**src/rtl/mux_dff_sched_pkg.sv**
```systemverilog
// Shared types and helpers for the mux-DFF scheduler: FSM states, mux leg
// encodings and a one-hot grant encoder.
package mux_dff_sched_pkg;

  localparam int MAX_NREQ  = 8;
  localparam int IDX_MAX_W = 3;

  typedef enum logic [1:0] {
    IDLE   = 2'd0,
    DRIVE  = 2'd1,
    SAMPLE = 2'd2
  } state_t;

  localparam logic PATH_D0 = 1'b0;
  localparam logic PATH_D1 = 1'b1;

  function automatic logic [MAX_NREQ-1:0] onehot(input logic [IDX_MAX_W-1:0] idx);
    logic [MAX_NREQ-1:0] v;
    v      = {MAX_NREQ{1'b0}};
    v[idx] = 1'b1;
    return v;
  endfunction

endpackage

```
**src/rtl/mux_dff_sched_if.sv**
```systemverilog
// Requester-side bus of the mux-DFF scheduler: level requests in, grants,
// completion pulses and response status out.
interface mux_dff_sched_if #(
  parameter int NREQ  = 4,
  parameter int CNT_W = 8
);

  logic [NREQ-1:0]  req;
  logic [NREQ-1:0]  req_bit;
  logic [NREQ-1:0]  req_path;
  logic             clr_req;
  logic [NREQ-1:0]  gnt;
  logic [NREQ-1:0]  ack;
  logic             clr_ack;
  logic             rsp_q;
  logic             rsp_err;
  logic             busy;
  logic [CNT_W-1:0] err_cnt;

  modport master (
    output req, req_bit, req_path, clr_req,
    input  gnt, ack, clr_ack, rsp_q, rsp_err, busy, err_cnt
  );

  modport slave (
    input  req, req_bit, req_path, clr_req,
    output gnt, ack, clr_ack, rsp_q, rsp_err, busy, err_cnt
  );

endinterface

```
**src/rtl/mux_dff_rr_arb.sv**
```systemverilog
// Combinational round-robin picker: first set request strictly after the
// pointer, wrapping to the lowest set request.
module mux_dff_rr_arb #(
  parameter int NREQ  = 4,
  parameter int IDX_W = (NREQ > 1) ? $clog2(NREQ) : 1
) (
  input  logic [NREQ-1:0]  i_req,
  input  logic [IDX_W-1:0] i_ptr,
  input  logic             i_en,
  output logic [IDX_W-1:0] o_idx,
  output logic             o_valid
);

  logic             w_hi_found;
  logic [IDX_W-1:0] w_hi_idx;
  logic             w_lo_found;
  logic [IDX_W-1:0] w_lo_idx;

  // Lowest request above the pointer, and lowest request overall as the wrap.
  always_comb begin
    w_hi_found = 1'b0;
    w_hi_idx   = {IDX_W{1'b0}};
    w_lo_found = 1'b0;
    w_lo_idx   = {IDX_W{1'b0}};
    for (int j = 0; j < NREQ; j++) begin
      w_hi_idx   = (i_req[j] && (IDX_W'(j) > i_ptr) && !w_hi_found) ? IDX_W'(j) : w_hi_idx;
      w_hi_found = w_hi_found | (i_req[j] & (IDX_W'(j) > i_ptr));
      w_lo_idx   = (i_req[j] && !w_lo_found) ? IDX_W'(j) : w_lo_idx;
      w_lo_found = w_lo_found | i_req[j];
    end
  end

  assign o_idx   = w_hi_found ? w_hi_idx : w_lo_idx;
  assign o_valid = i_en & w_lo_found;

endmodule

```
**src/rtl/mux_dff_sched.sv**
```systemverilog
// Round-robin scheduler sharing one 2:1-mux D flip-flop between requesters:
// drive one write, read q back a cycle later, report value and mismatch.
module mux_dff_sched
  import mux_dff_sched_pkg::*;
#(
  parameter int NREQ  = 4,
  parameter int CNT_W = 8
) (
  input  logic           i_clk,
  input  logic           i_rst,
  mux_dff_sched_if.slave bus_if,
  output logic           o_dff_d0,
  output logic           o_dff_d1,
  output logic           o_dff_sel,
  output logic           o_dff_rst,
  input  logic           i_dff_q
);

  localparam int IDX_W = (NREQ > 1) ? $clog2(NREQ) : 1;

  state_t           r_state;
  logic [NREQ-1:0]  r_gnt;
  logic [NREQ-1:0]  r_ack;
  logic             r_clr_ack;
  logic             r_rsp_q;
  logic             r_rsp_err;
  logic             r_busy;
  logic [CNT_W-1:0] r_err_cnt;
  logic             r_dff_d0;
  logic             r_dff_d1;
  logic             r_dff_sel;
  logic             r_dff_rst;
  logic             r_exp;
  logic             r_is_clr;
  logic [IDX_W-1:0] r_ptr;

  state_t           w_state_nx;
  logic [NREQ-1:0]  w_gnt_nx;
  logic [NREQ-1:0]  w_ack_nx;
  logic             w_clr_ack_nx;
  logic             w_rsp_q_nx;
  logic             w_rsp_err_nx;
  logic [CNT_W-1:0] w_err_cnt_nx;
  logic             w_dff_d0_nx;
  logic             w_dff_d1_nx;
  logic             w_dff_sel_nx;
  logic             w_dff_rst_nx;
  logic             w_exp_nx;
  logic             w_is_clr_nx;
  logic [IDX_W-1:0] w_ptr_nx;

  logic [IDX_W-1:0] w_win_idx;
  logic             w_win_valid;
  logic [NREQ-1:0]  w_win_oh;
  logic             w_mismatch;

  mux_dff_rr_arb #(
    .NREQ  (NREQ),
    .IDX_W (IDX_W)
  ) u_arb (
    .i_req   (bus_if.req),
    .i_ptr   (r_ptr),
    .i_en    ((r_state == IDLE) && !bus_if.clr_req),
    .o_idx   (w_win_idx),
    .o_valid (w_win_valid)
  );

  assign w_win_oh   = NREQ'(onehot(IDX_MAX_W'(w_win_idx)));
  // Case inequality so an undriven or unknown q counts as a mismatch.
  assign w_mismatch = (i_dff_q !== r_exp);

  // Next-state and next-output decode.
  always_comb begin
    w_state_nx   = r_state;
    w_gnt_nx     = r_gnt;
    w_ack_nx     = {NREQ{1'b0}};
    w_clr_ack_nx = 1'b0;
    w_rsp_q_nx   = r_rsp_q;
    w_rsp_err_nx = r_rsp_err;
    w_err_cnt_nx = r_err_cnt;
    w_dff_d0_nx  = r_dff_d0;
    w_dff_d1_nx  = r_dff_d1;
    w_dff_sel_nx = r_dff_sel;
    w_dff_rst_nx = r_dff_rst;
    w_exp_nx     = r_exp;
    w_is_clr_nx  = r_is_clr;
    w_ptr_nx     = r_ptr;
    case (r_state)
      IDLE: begin
        if (bus_if.clr_req) begin
          w_dff_rst_nx = 1'b1;
          w_exp_nx     = 1'b0;
          w_is_clr_nx  = 1'b1;
          w_state_nx   = DRIVE;
        end else if (w_win_valid) begin
          w_gnt_nx     = w_win_oh;
          w_dff_rst_nx = 1'b0;
          w_dff_sel_nx = bus_if.req_path[w_win_idx];
          // Unselected leg carries the complement so a wrong sel shows up in q.
          if (bus_if.req_path[w_win_idx] == PATH_D1) begin
            w_dff_d1_nx = bus_if.req_bit[w_win_idx];
            w_dff_d0_nx = ~bus_if.req_bit[w_win_idx];
          end else begin
            w_dff_d0_nx = bus_if.req_bit[w_win_idx];
            w_dff_d1_nx = ~bus_if.req_bit[w_win_idx];
          end
          w_exp_nx     = bus_if.req_bit[w_win_idx];
          w_is_clr_nx  = 1'b0;
          w_ptr_nx     = w_win_idx;
          w_state_nx   = DRIVE;
        end else begin
          w_dff_rst_nx = 1'b0;
        end
      end
      DRIVE: begin
        w_state_nx = SAMPLE;
      end
      SAMPLE: begin
        w_rsp_q_nx   = i_dff_q;
        w_rsp_err_nx = w_mismatch;
        if (r_is_clr) begin
          w_clr_ack_nx = 1'b1;
        end else begin
          w_ack_nx = r_gnt;
        end
        if (w_mismatch && (r_err_cnt != {CNT_W{1'b1}})) begin
          w_err_cnt_nx = r_err_cnt + CNT_W'(1'b1);
        end else begin
          w_err_cnt_nx = r_err_cnt;
        end
        w_gnt_nx     = {NREQ{1'b0}};
        w_dff_rst_nx = 1'b0;
        w_state_nx   = IDLE;
      end
      default: begin
        w_state_nx = IDLE;
      end
    endcase
  end

  // State and output registers with synchronous active-low reset.
  always_ff @(posedge i_clk) begin
    if (!i_rst) begin
      r_state   <= IDLE;
      r_gnt     <= {NREQ{1'b0}};
      r_ack     <= {NREQ{1'b0}};
      r_clr_ack <= 1'b0;
      r_rsp_q   <= 1'b0;
      r_rsp_err <= 1'b0;
      r_busy    <= 1'b0;
      r_err_cnt <= {CNT_W{1'b0}};
      r_dff_d0  <= 1'b0;
      r_dff_d1  <= 1'b0;
      r_dff_sel <= 1'b0;
      r_dff_rst <= 1'b1;
      r_exp     <= 1'b0;
      r_is_clr  <= 1'b0;
      r_ptr     <= IDX_W'(NREQ - 1);
    end else begin
      r_state   <= w_state_nx;
      r_gnt     <= w_gnt_nx;
      r_ack     <= w_ack_nx;
      r_clr_ack <= w_clr_ack_nx;
      r_rsp_q   <= w_rsp_q_nx;
      r_rsp_err <= w_rsp_err_nx;
      r_busy    <= (w_state_nx != IDLE);
      r_err_cnt <= w_err_cnt_nx;
      r_dff_d0  <= w_dff_d0_nx;
      r_dff_d1  <= w_dff_d1_nx;
      r_dff_sel <= w_dff_sel_nx;
      r_dff_rst <= w_dff_rst_nx;
      r_exp     <= w_exp_nx;
      r_is_clr  <= w_is_clr_nx;
      r_ptr     <= w_ptr_nx;
    end
  end

  assign bus_if.gnt     = r_gnt;
  assign bus_if.ack     = r_ack;
  assign bus_if.clr_ack = r_clr_ack;
  assign bus_if.rsp_q   = r_rsp_q;
  assign bus_if.rsp_err = r_rsp_err;
  assign bus_if.busy    = r_busy;
  assign bus_if.err_cnt = r_err_cnt;
  assign o_dff_d0       = r_dff_d0;
  assign o_dff_d1       = r_dff_d1;
  assign o_dff_sel      = r_dff_sel;
  assign o_dff_rst      = r_dff_rst;

endmodule
```
**src/flat_wrapper.sv**
```systemverilog
// flat-port wrapper written by rule: the top's interface ports become plain ports
module mux_dff_sched_flat import mux_dff_sched_pkg::*;
#(
  parameter int NREQ  = 4,
  parameter int CNT_W = 8
)
  (i_clk, i_rst, o_dff_d0, o_dff_d1, o_dff_sel, o_dff_rst, i_dff_q, bus_if_req, bus_if_req_bit, bus_if_req_path, bus_if_clr_req, bus_if_gnt, bus_if_ack, bus_if_clr_ack, bus_if_rsp_q, bus_if_rsp_err, bus_if_busy, bus_if_err_cnt);
  mux_dff_sched_if #(.NREQ(NREQ), .CNT_W(CNT_W)) bus_if_i ();
  input  logic i_clk;
  input  logic i_rst;
  output logic o_dff_d0;
  output logic o_dff_d1;
  output logic o_dff_sel;
  output logic o_dff_rst;
  input  logic i_dff_q;
  input wire logic [$bits(bus_if_i.req)-1:0] bus_if_req;
  input wire logic [$bits(bus_if_i.req_bit)-1:0] bus_if_req_bit;
  input wire logic [$bits(bus_if_i.req_path)-1:0] bus_if_req_path;
  input wire logic [$bits(bus_if_i.clr_req)-1:0] bus_if_clr_req;
  output wire logic [$bits(bus_if_i.gnt)-1:0] bus_if_gnt;
  output wire logic [$bits(bus_if_i.ack)-1:0] bus_if_ack;
  output wire logic [$bits(bus_if_i.clr_ack)-1:0] bus_if_clr_ack;
  output wire logic [$bits(bus_if_i.rsp_q)-1:0] bus_if_rsp_q;
  output wire logic [$bits(bus_if_i.rsp_err)-1:0] bus_if_rsp_err;
  output wire logic [$bits(bus_if_i.busy)-1:0] bus_if_busy;
  output wire logic [$bits(bus_if_i.err_cnt)-1:0] bus_if_err_cnt;
  assign bus_if_i.req = bus_if_req;
  assign bus_if_i.req_bit = bus_if_req_bit;
  assign bus_if_i.req_path = bus_if_req_path;
  assign bus_if_i.clr_req = bus_if_clr_req;
  assign bus_if_gnt = bus_if_i.gnt;
  assign bus_if_ack = bus_if_i.ack;
  assign bus_if_clr_ack = bus_if_i.clr_ack;
  assign bus_if_rsp_q = bus_if_i.rsp_q;
  assign bus_if_rsp_err = bus_if_i.rsp_err;
  assign bus_if_busy = bus_if_i.busy;
  assign bus_if_err_cnt = bus_if_i.err_cnt;
  mux_dff_sched #(.NREQ(NREQ), .CNT_W(CNT_W)) u_core (.i_clk(i_clk), .i_rst(i_rst), .bus_if(bus_if_i), .o_dff_d0(o_dff_d0), .o_dff_d1(o_dff_d1), .o_dff_sel(o_dff_sel), .o_dff_rst(o_dff_rst), .i_dff_q(i_dff_q));
endmodule
```
**config.mk**
```make
export PLATFORM = asap7
export DESIGN_NAME = mux_dff_sched_flat
export DESIGN_NICKNAME = d
export VERILOG_FILES = /design/src/rtl/mux_dff_sched_pkg.sv /design/src/rtl/mux_dff_sched_if.sv /design/src/rtl/mux_dff_rr_arb.sv /design/src/rtl/mux_dff_sched.sv /design/src/flat_wrapper.sv
export SDC_FILE = /design/constraint.sdc
export NUM_CORES = 1
export LEC_CHECK = 0
export BUFFER_PORTS_ARGS = -buffer_cell BUFx2_ASAP7_75t_R
export CORE_ASPECT_RATIO = 1.4
export CORE_UTILIZATION = 35
export CORNER = WC
export DETAILED_ROUTE_END_ITERATION = 7
export PLACE_DENSITY = 0.6
export REMOVE_ABC_BUFFERS = 1
export SYNTH_ARGS = -nofsm -noshare
export SYNTH_HDL_FRONTEND = slang
export SYNTH_SLANG_ARGS = --single-unit
```
**constraint.sdc**
```tcl
# times in ps, capacitances in fF
create_clock -name i_clk -period 750 [get_ports i_clk]
set_input_delay 225 -clock i_clk [delete_from_list [all_inputs] [get_ports i_clk]]
set_output_delay 225 -clock i_clk [all_outputs]
set_load 5 [all_outputs]
```
==> results of run 1 <==
## power by group through the flow
stage | clock network [uW] | logic [uW] | registers, uW
6_report | 21.0 | 19.2 | 41.9
5_1_grt | 22.8 | 20.2 | 42.0
4_1_cts | 21.6 | 19.3 | 41.9
3_5_place_dp | 0 | 19.3 | 43.5
3_3_place_gp | 0 | 19.3 | 43.5
2_1_floorplan | 0 | 14.6 | 43.2
## worst max-delay path, cell delays in order
cell    delay, ps
BUFx2          35
NOR2x1         31
AO21x1         54
NOR2x1         73
AND2x2         52
AND5x1         60
OR3x1          25
## layout make-up
type                            count  share of cell area, %
Inverter                           37                   5.99
Timing Repair Buffer               39                   10.2
Clock buffer                        6                   1.73
Sequential cell                    30                   31.5
Tap cell                           70                   7.36
Clock inverter                      2                  0.525
Multi-Input combinational cell    113                   42.6
## routing by layer
metal	GRT usage, %	wire [um]	up-vias
M2	9.92	154	872
M1	-	-	703
M7	0	0	-
M4	2.56	37	17
M3	10.8	210	73
M5	2.30	16	0
M6	0	0	0
## synth_stat cells, drive strengths merged (3+ instances only)
cell type  instances
NAND2             11
OR3               14
INV               37
AND3              10
AOI221             4
BUF                7
AOI21              4
AND2               8
OA211              8
OR4                4
DFFHQN            30
AO21               9
OA21              12
NOR2              12
OR2                3
## per-stage QoR
step                hold WS [ps]  instances  cell area, um2  util [%]  worst slack, ps
global route                83.7        297            27.7      43.2              234
detailed placement          87.0        289            27.1      42.2              162
floorplan                   82.8        180            22.2         -              235
global placement            87.6        289            27.1      42.2              166
CTS                         81.2        297            27.7      43.2              245
finish                      81.9        297            27.7      43.2              244
## registers in the layout, indices dropped and copies added, names as in the netlist, 2 cells and up
register and cells:
u_core.bus_if.ack 4, u_core.bus_if.gnt 4, u_core.r_state 2, u_core.r_ptr 2, u_core.bus_if.err_cnt 8
## cell families (layout without fill, tap and decap cells)
logic type             after synthesis  in the layout  synth area share [%]
flip-flops                          30             30                  38.1
buffers and inverters               44             84                  10.3
AND/OR/NAND/NOR                     67             67                  27.3
XOR/XNOR                             3              3                  2.10
AO/OA/AOI/OAI                       43             43                  22.1
## worst max-delay path by stage
| stage | cells after the start | to | start |
|---|---|---|---|
| after floorplan | 6 | u_core.o_dff_d1 | bus_if_req[1] |
| after global placement | 7 | u_core.o_dff_d1 | bus_if_req[1] |
| after detailed placement | 7 | u_core.o_dff_d1 | bus_if_req[1] |
| after CTS | 7 | u_core.o_dff_d1 | bus_if_req[1] |
| after global routing | 7 | u_core.o_dff_d1 | bus_if_req[1] |
| final | 7 | u_core.o_dff_d1 | bus_if_req[1] |
==> metrics, run 1 <==
outcome finished, final reports clean; Die Span X 8.84 um; row count 35; leading area contributor after synthesis DFFHQNx1; RSZ-0062 raised after global routing no; CP Max Fanout 12; vias in the first global route between 1.5k and 2k; #FFs+latches synth 30; vias approximately 1.7k; largest net degree at the start of global routing 21; CTS tree done; final wirelength roughly 420 um; final hold violations 0; RR Startpoint u_core.r_ptr[1]; Final TNS setup 0 ps; Final Power approximately 82 uW; Worst setup SP type input port; TritonCTS Buffers 5; Tmin final 506 ps; average wire per standard cell ~1.4 um; Die ar. 102 um2; Initial Utilization a little over a third; main area contributors after synthesis DFFHQNx1 38%, INVx1 6.7%, OA21x2 5.3%; Final HPWL DP about 340 um; CP Data Required Time 803 ps; synth-to-layout area growth 21.0%; Max-Cap Viols 0; Worst-Margin Slew between 150 and 200 ps; clock latency on the worst-skew pair about 74 ps; Layout fillers 375; Post-CTS Hold Buffers 0; # resized after CTS 0; Yosys warnings 1; Clock Path Buffers 2; Seq/Total Area, Yosys 38.1%; VDD IR-drop max about 0.00070 V; share of total power in sequential cells ~51%; cell count after synthesis 187; grt ovf 0; WS Path Type in2reg; Worst R2R Path Depth 6; Nets 242; gpl congestion ~0.53; Setup Skew 7.13 ps; R2R Path End u_core.o_dff_d1; Netlist Area Pre-Place roughly 23 um2; initial DRC count 33; switching power approximately 25 uW; area of the multi-input gates ~12 um2; top-area cell type share of the netlist area about two fifths; Detail Route Antenna Nets 0; crit end category flip-flop; sw frac 31.0%; number of diodes 0; io pins 40; register area about 9 um2; H-tree Lvls 2; overall die height ~12 um; gr usage total under 10%; Port Buffers 39; leakage power between 0.3 and 0.4 uW; final cycle utilization of the critical path roughly two thirds; HP Start u_core.bus_if.gnt[0]; Mapped Avg Cell Area between 0.1 and 0.15 um2; Synth cell types 29; Post-synth ARST share 0%; Hold EP u_core.bus_if.ack[0]; hold path cells 1; DRC 0; Slew headroom between 50 and 60%; first-pass GRT wire length between 600 and 700 um; reg2reg setup slack between 300 and 400 ps; Sink Count 30; Vias/cell 5.61; CTS Root Cell BUFx2; worst hold-check path type reg2reg; Clk pwr share 25.6%; Comb pwr share between 20% and 30%; leading cell type in the layout, fill and taps excluded BUFx2; count of final max-slew check failures 0; drt pass-1 iters 4; Reg clk slew, reported paths approximately 46 ps; Max Fclk a little under 2000 MHz; Power Dens Cells slightly below 3000 nW/um2; Final Setup Violations 0; main flop type after synthesis DFFHQNx1; commonest cells after routing, fill and taps aside 44 x BUFx2, 35 x INVx1, 30 x DFFHQNx1; Post-CTS Setup Inserts 0; share of cells above drive strength 1 37.9%; P_int 56.3 uW; core footprint about 64 um2; Worst EP arrival roughly 560 ps
No activity file was read; power rests on OpenSTA's default activity.
==> run 2: changes to the inputs <==
PLACE_DENSITY = 0.62   (was 0.6)
clock period = 440 ps   (was 750 ps; I/O delays follow)
==> run 2 against run 1 <==
Critical path depth unchanged; hold slack better by 4.0 ps; combinational power up 99%; power up 90%; global-route usage up 0.23 points; die area unchanged; worst setup slack worse by 220 ps.
==> metrics, run 2 (same netlist as run 1, synthesis figures left out) <==
outcome finished, final reports clean; CP Data Required Time between 500 and 600 ps; gr usage total 5.47%; Max-Cap Viols 0; Vias/cell ~5.4; RSZ-0062 raised after global routing no; Die ar. about 100 um2; placed cells 314; CTS tree done; dpl ws -12.6 ps; Detail Route Antenna Nets 0; Nets approximately 270; final wirelength between 400 and 500 um; Layout fillers ~370; # resized after CTS 0; drt pass-1 iters 2; gpl congestion about 0.54; share of cells above drive strength 1 between 40 and 50%; WS Path Type reg2reg; synth-to-layout area growth 30.4%; Port Buffers 39; leading cell type in the layout, fill and taps excluded BUFx2; M4 Use GR under 10%; Die Span X approximately 9 um; Post-CTS Setup Inserts 0; commonest cells after routing, fill and taps aside 66 x BUFx2, 35 x INVx1, 29 x DFFHQNx1; Worst-Margin Slew 94.8 ps; count of final max-slew check failures 0; number of diodes 0; overall die height 11.6 um; final cycle utilization of the critical path 94.2%; CP Max Fanout 7; M2 Usage GRT under 10%; leakage power around 0.37 uW; clock latency on the worst-skew pair ~75 ps; grt M3 use 11.8%; DRC 0; Post-CTS Hold Buffers 0; Setup Skew 7.23 ps; Clock Path Buffers 2; worst hold-check path type reg2reg; Final Setup Violations 0; TritonCTS Buffers 5; Tmin final just over 400 ps; Reg clk slew, reported paths about 50 ps; vias 1732; initial DRC count 37; Slew headroom 70.4%; Hold WS around 86 ps; final worst slack 25.4 ps; utilization after layout between 40 and 50%; Finished Layout Cells around 320; io pins 40; row count 35; CTS Root Cell BUFx2; VDD IR-drop max 0.00116 V; Max Fclk roughly 2400 MHz; max reg flops 8; vias in the first global route between 1.5k and 2k; Sink Count 30; Most Used Layer, Global Route M3; largest net degree at the start of global routing 15; Final HPWL DP approximately 370 um; first-pass GRT wire length about 720 um; grt ovf 0; average wire per standard cell about 1.4 um; Worst setup SP type flip-flop; final hold violations 0; Power Dens Cells about 5200 nW/um2; Initial Utilization 35.7%; crit end category flip-flop; Worst EP arrival 475 ps; core footprint 64.3 um2; H-tree Lvls 2
run 2: layer usage:
metal | wire (um) | up-vias
M1 | - | 753
M2 | 163 | 888
M3 | 220 | 72
M4 | 39 | 19
M5 | 15 | 0
M6 | 0 | 0
M7 | 0 | -
run 2: path summary, 6_finish.rpt:
kind | from | to | depth (start not counted) | slack, ps
hold / removal | u_core.bus_if.gnt[1] | u_core.bus_if.ack[1] | 1 | 86
hold reg to reg | u_core.bus_if.gnt[1] | u_core.bus_if.ack[1] | 1 | 86
setup / recovery | u_core.r_ptr[0] | u_core.o_dff_d1 | 7 | 25
setup reg to reg | u_core.r_ptr[0] | u_core.o_dff_d1 | 7 | 25
run 2: metrics by stage:
| stage | setup TNS [ps] | power [uW] | instance area (um2) |
|---|---|---|---|
| 6_report | 0 | 156 | 29.9 |
| 5_1_grt | 0 | 161 | 29.9 |
| 4_1_cts | 0 | 157 | 29.9 |
| 3_5_place_dp | -28.9 | 112 | 29.0 |
| 3_3_place_gp | -23.9 | 112 | 29.0 |
| 2_1_floorplan | 0 | 98.4 | 22.2 |
run 2: layout make-up:
| type | instances | area (um2) | area share (%) |
|---|---|---|---|
| Clock inverter | 1 | 0.0729 | 0.244 |
| Sequential cell | 30 | 8.76 | 29.3 |
| Inverter | 37 | 1.66 | 5.56 |
| Clock buffer | 7 | 0.773 | 2.58 |
| Tap cell | 70 | 2.04 | 6.83 |
| Timing Repair Buffer | 64 | 4.77 | 15.9 |
| Multi-Input combinational cell | 113 | 11.8 | 39.5 |
run 2: critical path: stages (launching register included):
cell	delay, ps
DFFHQNx2	127
INVx1	43
AO21x1	33
AO32x1	52
AOI221x1	49
BUFx2	45
AOI221x1	23
OR3x1	26
run 2: power breakdown:
part	total [uW]	internal (uW)	switching, uW
registers	70.6	68.1	2.37
clock network	46.9	24.7	22.2
logic	38.2	17.7	20.2
total	156	111	44.8
==> run 3: changes to the inputs <==
GPL_TIMING_DRIVEN = 0   (was unset)
==> run 3 against run 2 <==
Flip-flop and latch count unchanged; non-clock buffer count decreased by 18; largest cell class unchanged; maximum frequency down 2.4%; worst setup slack worse by 10 ps; register-to-register slack worse by 10 ps; clock skew rose by 0.77 ps; sequential share of layout area increased by 1.6 points; final cell count down 5.6%; global-route usage down 0.46 points; largest power group unchanged.
==> metrics, run 3 (same netlist as run 1, synthesis figures left out) <==
outcome finished, final reports clean; Post-CTS Hold Buffers 0; placed cells ~290; share of cells above drive strength 1 40.6%; vias 1718; largest net degree at the start of global routing 21; worst hold-check path type reg2reg; Layout fillers 356; Sink Count 30; Initial Utilization a little over a third; average wire per standard cell 1.37 um; CTS Root Cell BUFx2; dpl ws -60.3 ps; Worst-Margin Slew approximately 160 ps; Clock Path Buffers 2; vias in the first global route approximately 1.6k; gr usage total 5.01%; first-pass GRT wire length between 600 and 700 um; Vias/cell about 5.7; core footprint between 60 and 70 um2; Max Fclk around 2400 MHz; CTS tree done; slowest CP cell DFFHQNx2; Setup Skew about 8 ps; Max-Cap Viols 0; Finished Layout Cells between 300 and 400; crit end category flip-flop; Bufs and invs on worst path 1; TritonCTS Buffers 5; Detail Route Antenna Nets 0; Final Setup Violations 0; Final HPWL DP between 300 and 400 um; leading cell type in the layout, fill and taps excluded BUFx2; final wirelength 417 um; Port Buffers 39; commonest cells after routing, fill and taps aside 50 x BUFx2, 35 x INVx1, 29 x DFFHQNx1; Worst setup SP type flip-flop; Tmin final between 400 and 500 ps; RSZ-0062 raised after global routing no; Final TNS setup 0 ps; final hold violations 0; Worst EP arrival roughly 480 ps; reg2reg setup slack about 15 ps; leakage power about 0.34 uW; Slew headroom approximately half; max reg flops 8; Die Span X 8.84 um; DRC 0; final cycle utilization of the critical path a little over nine tenths; worst path cell trace INVx3 > AO21x1 > AO32x1 > AOI221x1 > AND5x1 > OR3x1; CP Data Required Time roughly 500 ps; final worst slack around 15 ps; count of final max-slew check failures 0; Die ar. roughly 100 um2; CP Max Fanout 10; Top delay family on crit path compound AO/OA/AOI/OAI gates; number of diodes 0; gpl congestion around 0.53; initial DRC count 52; Nets 249; grt ovf 0; Reg clk slew, reported paths 47 ps; drt pass-1 iters 3; synth-to-layout area growth 23.6%; clock latency on the worst-skew pair 75 ps; Power Dens Cells between 4000 and 5000 nW/um2; H-tree Lvls 2; row count 35; VDD IR-drop max roughly 0.0014 V; overall die height 11.6 um; WS Path Type reg2reg; CP max stage delay 126 ps; io pins 40
-- run 3: power breakdown --
group / internal [uW] / switching (uW) / leakage, uW
logic: 14.7 / 18.8 / 0.253
registers: 68.2 / 2.88 / 0.0814
clock network: 13.8 / 21.9 / 0.00872
total: 96.6 / 43.6 / 0.343
-- run 3: what timing repair did --
item | 4_1_cts | 5_1_grt
gates cloned | 0 | 0
endpoints found under the setup margin | 1 | 4
gates resized for setup | 1 | 1
pin swaps | 0 | 2
setup buffers | 1 | 6
-- run 3: final cells by class --
class / instances / area [um2] / area share [%]
multi-input combinational: 113 / 11.9 / 41.9
sequential: 30 / 8.76 / 30.9
timing repair buffer: 46 / 3.37 / 11.9
tap: 70 / 2.04 / 7.20
inverter: 37 / 1.66 / 5.86
clock buffer: 6 / 0.481 / 1.70
clock inverter: 2 / 0.146 / 0.514
-- run 3: metal layers --
metal	routed length, um	global-route usage (%)	vias to the layer above
M2	162	9.88	904
M7	0	0	-
M4	36	2.39	19
M6	0	0	0
M3	202	9.90	78
M5	16	2.34	0
M1	-	-	717
-- run 3: path summary, 6_finish.rpt --
check | to | from | depth (start not counted)
worst max-delay path | u_core.o_dff_d1 | u_core.r_ptr[1] | 6
worst min-delay path | u_core.bus_if.ack[0] | u_core.bus_if.gnt[0] | 1
worst max register to register | u_core.o_dff_d1 | u_core.r_ptr[1] | 6
worst min register to register | u_core.bus_if.ack[0] | u_core.bus_if.gnt[0] | 1
-- run 3: worst register-to-register path, stage by stage (launching register included) --
cell and delay, ps:
DFFHQNx2 126, INVx3 27, AO21x1 35, AO32x1 65
AOI221x1 59, AND5x1 73, OR3x1 26
-- run 3: through the flow --
| stage | util (%) | total power (uW) | hold slack [ps] | cell area, um2 |
|---|---|---|---|---|
| 2_1_floorplan | - | 98.4 | 82.8 | 22.2 |
| 5_1_grt | 44.1 | 146 | 86.1 | 28.3 |
| 3_3_place_gp | 42.2 | 107 | 86.9 | 27.1 |
| 3_5_place_dp | 42.2 | 107 | 87.0 | 27.1 |
| 4_1_cts | 43.3 | 141 | 83.8 | 27.8 |
| 6_report | 44.1 | 141 | 82.7 | 28.3 |
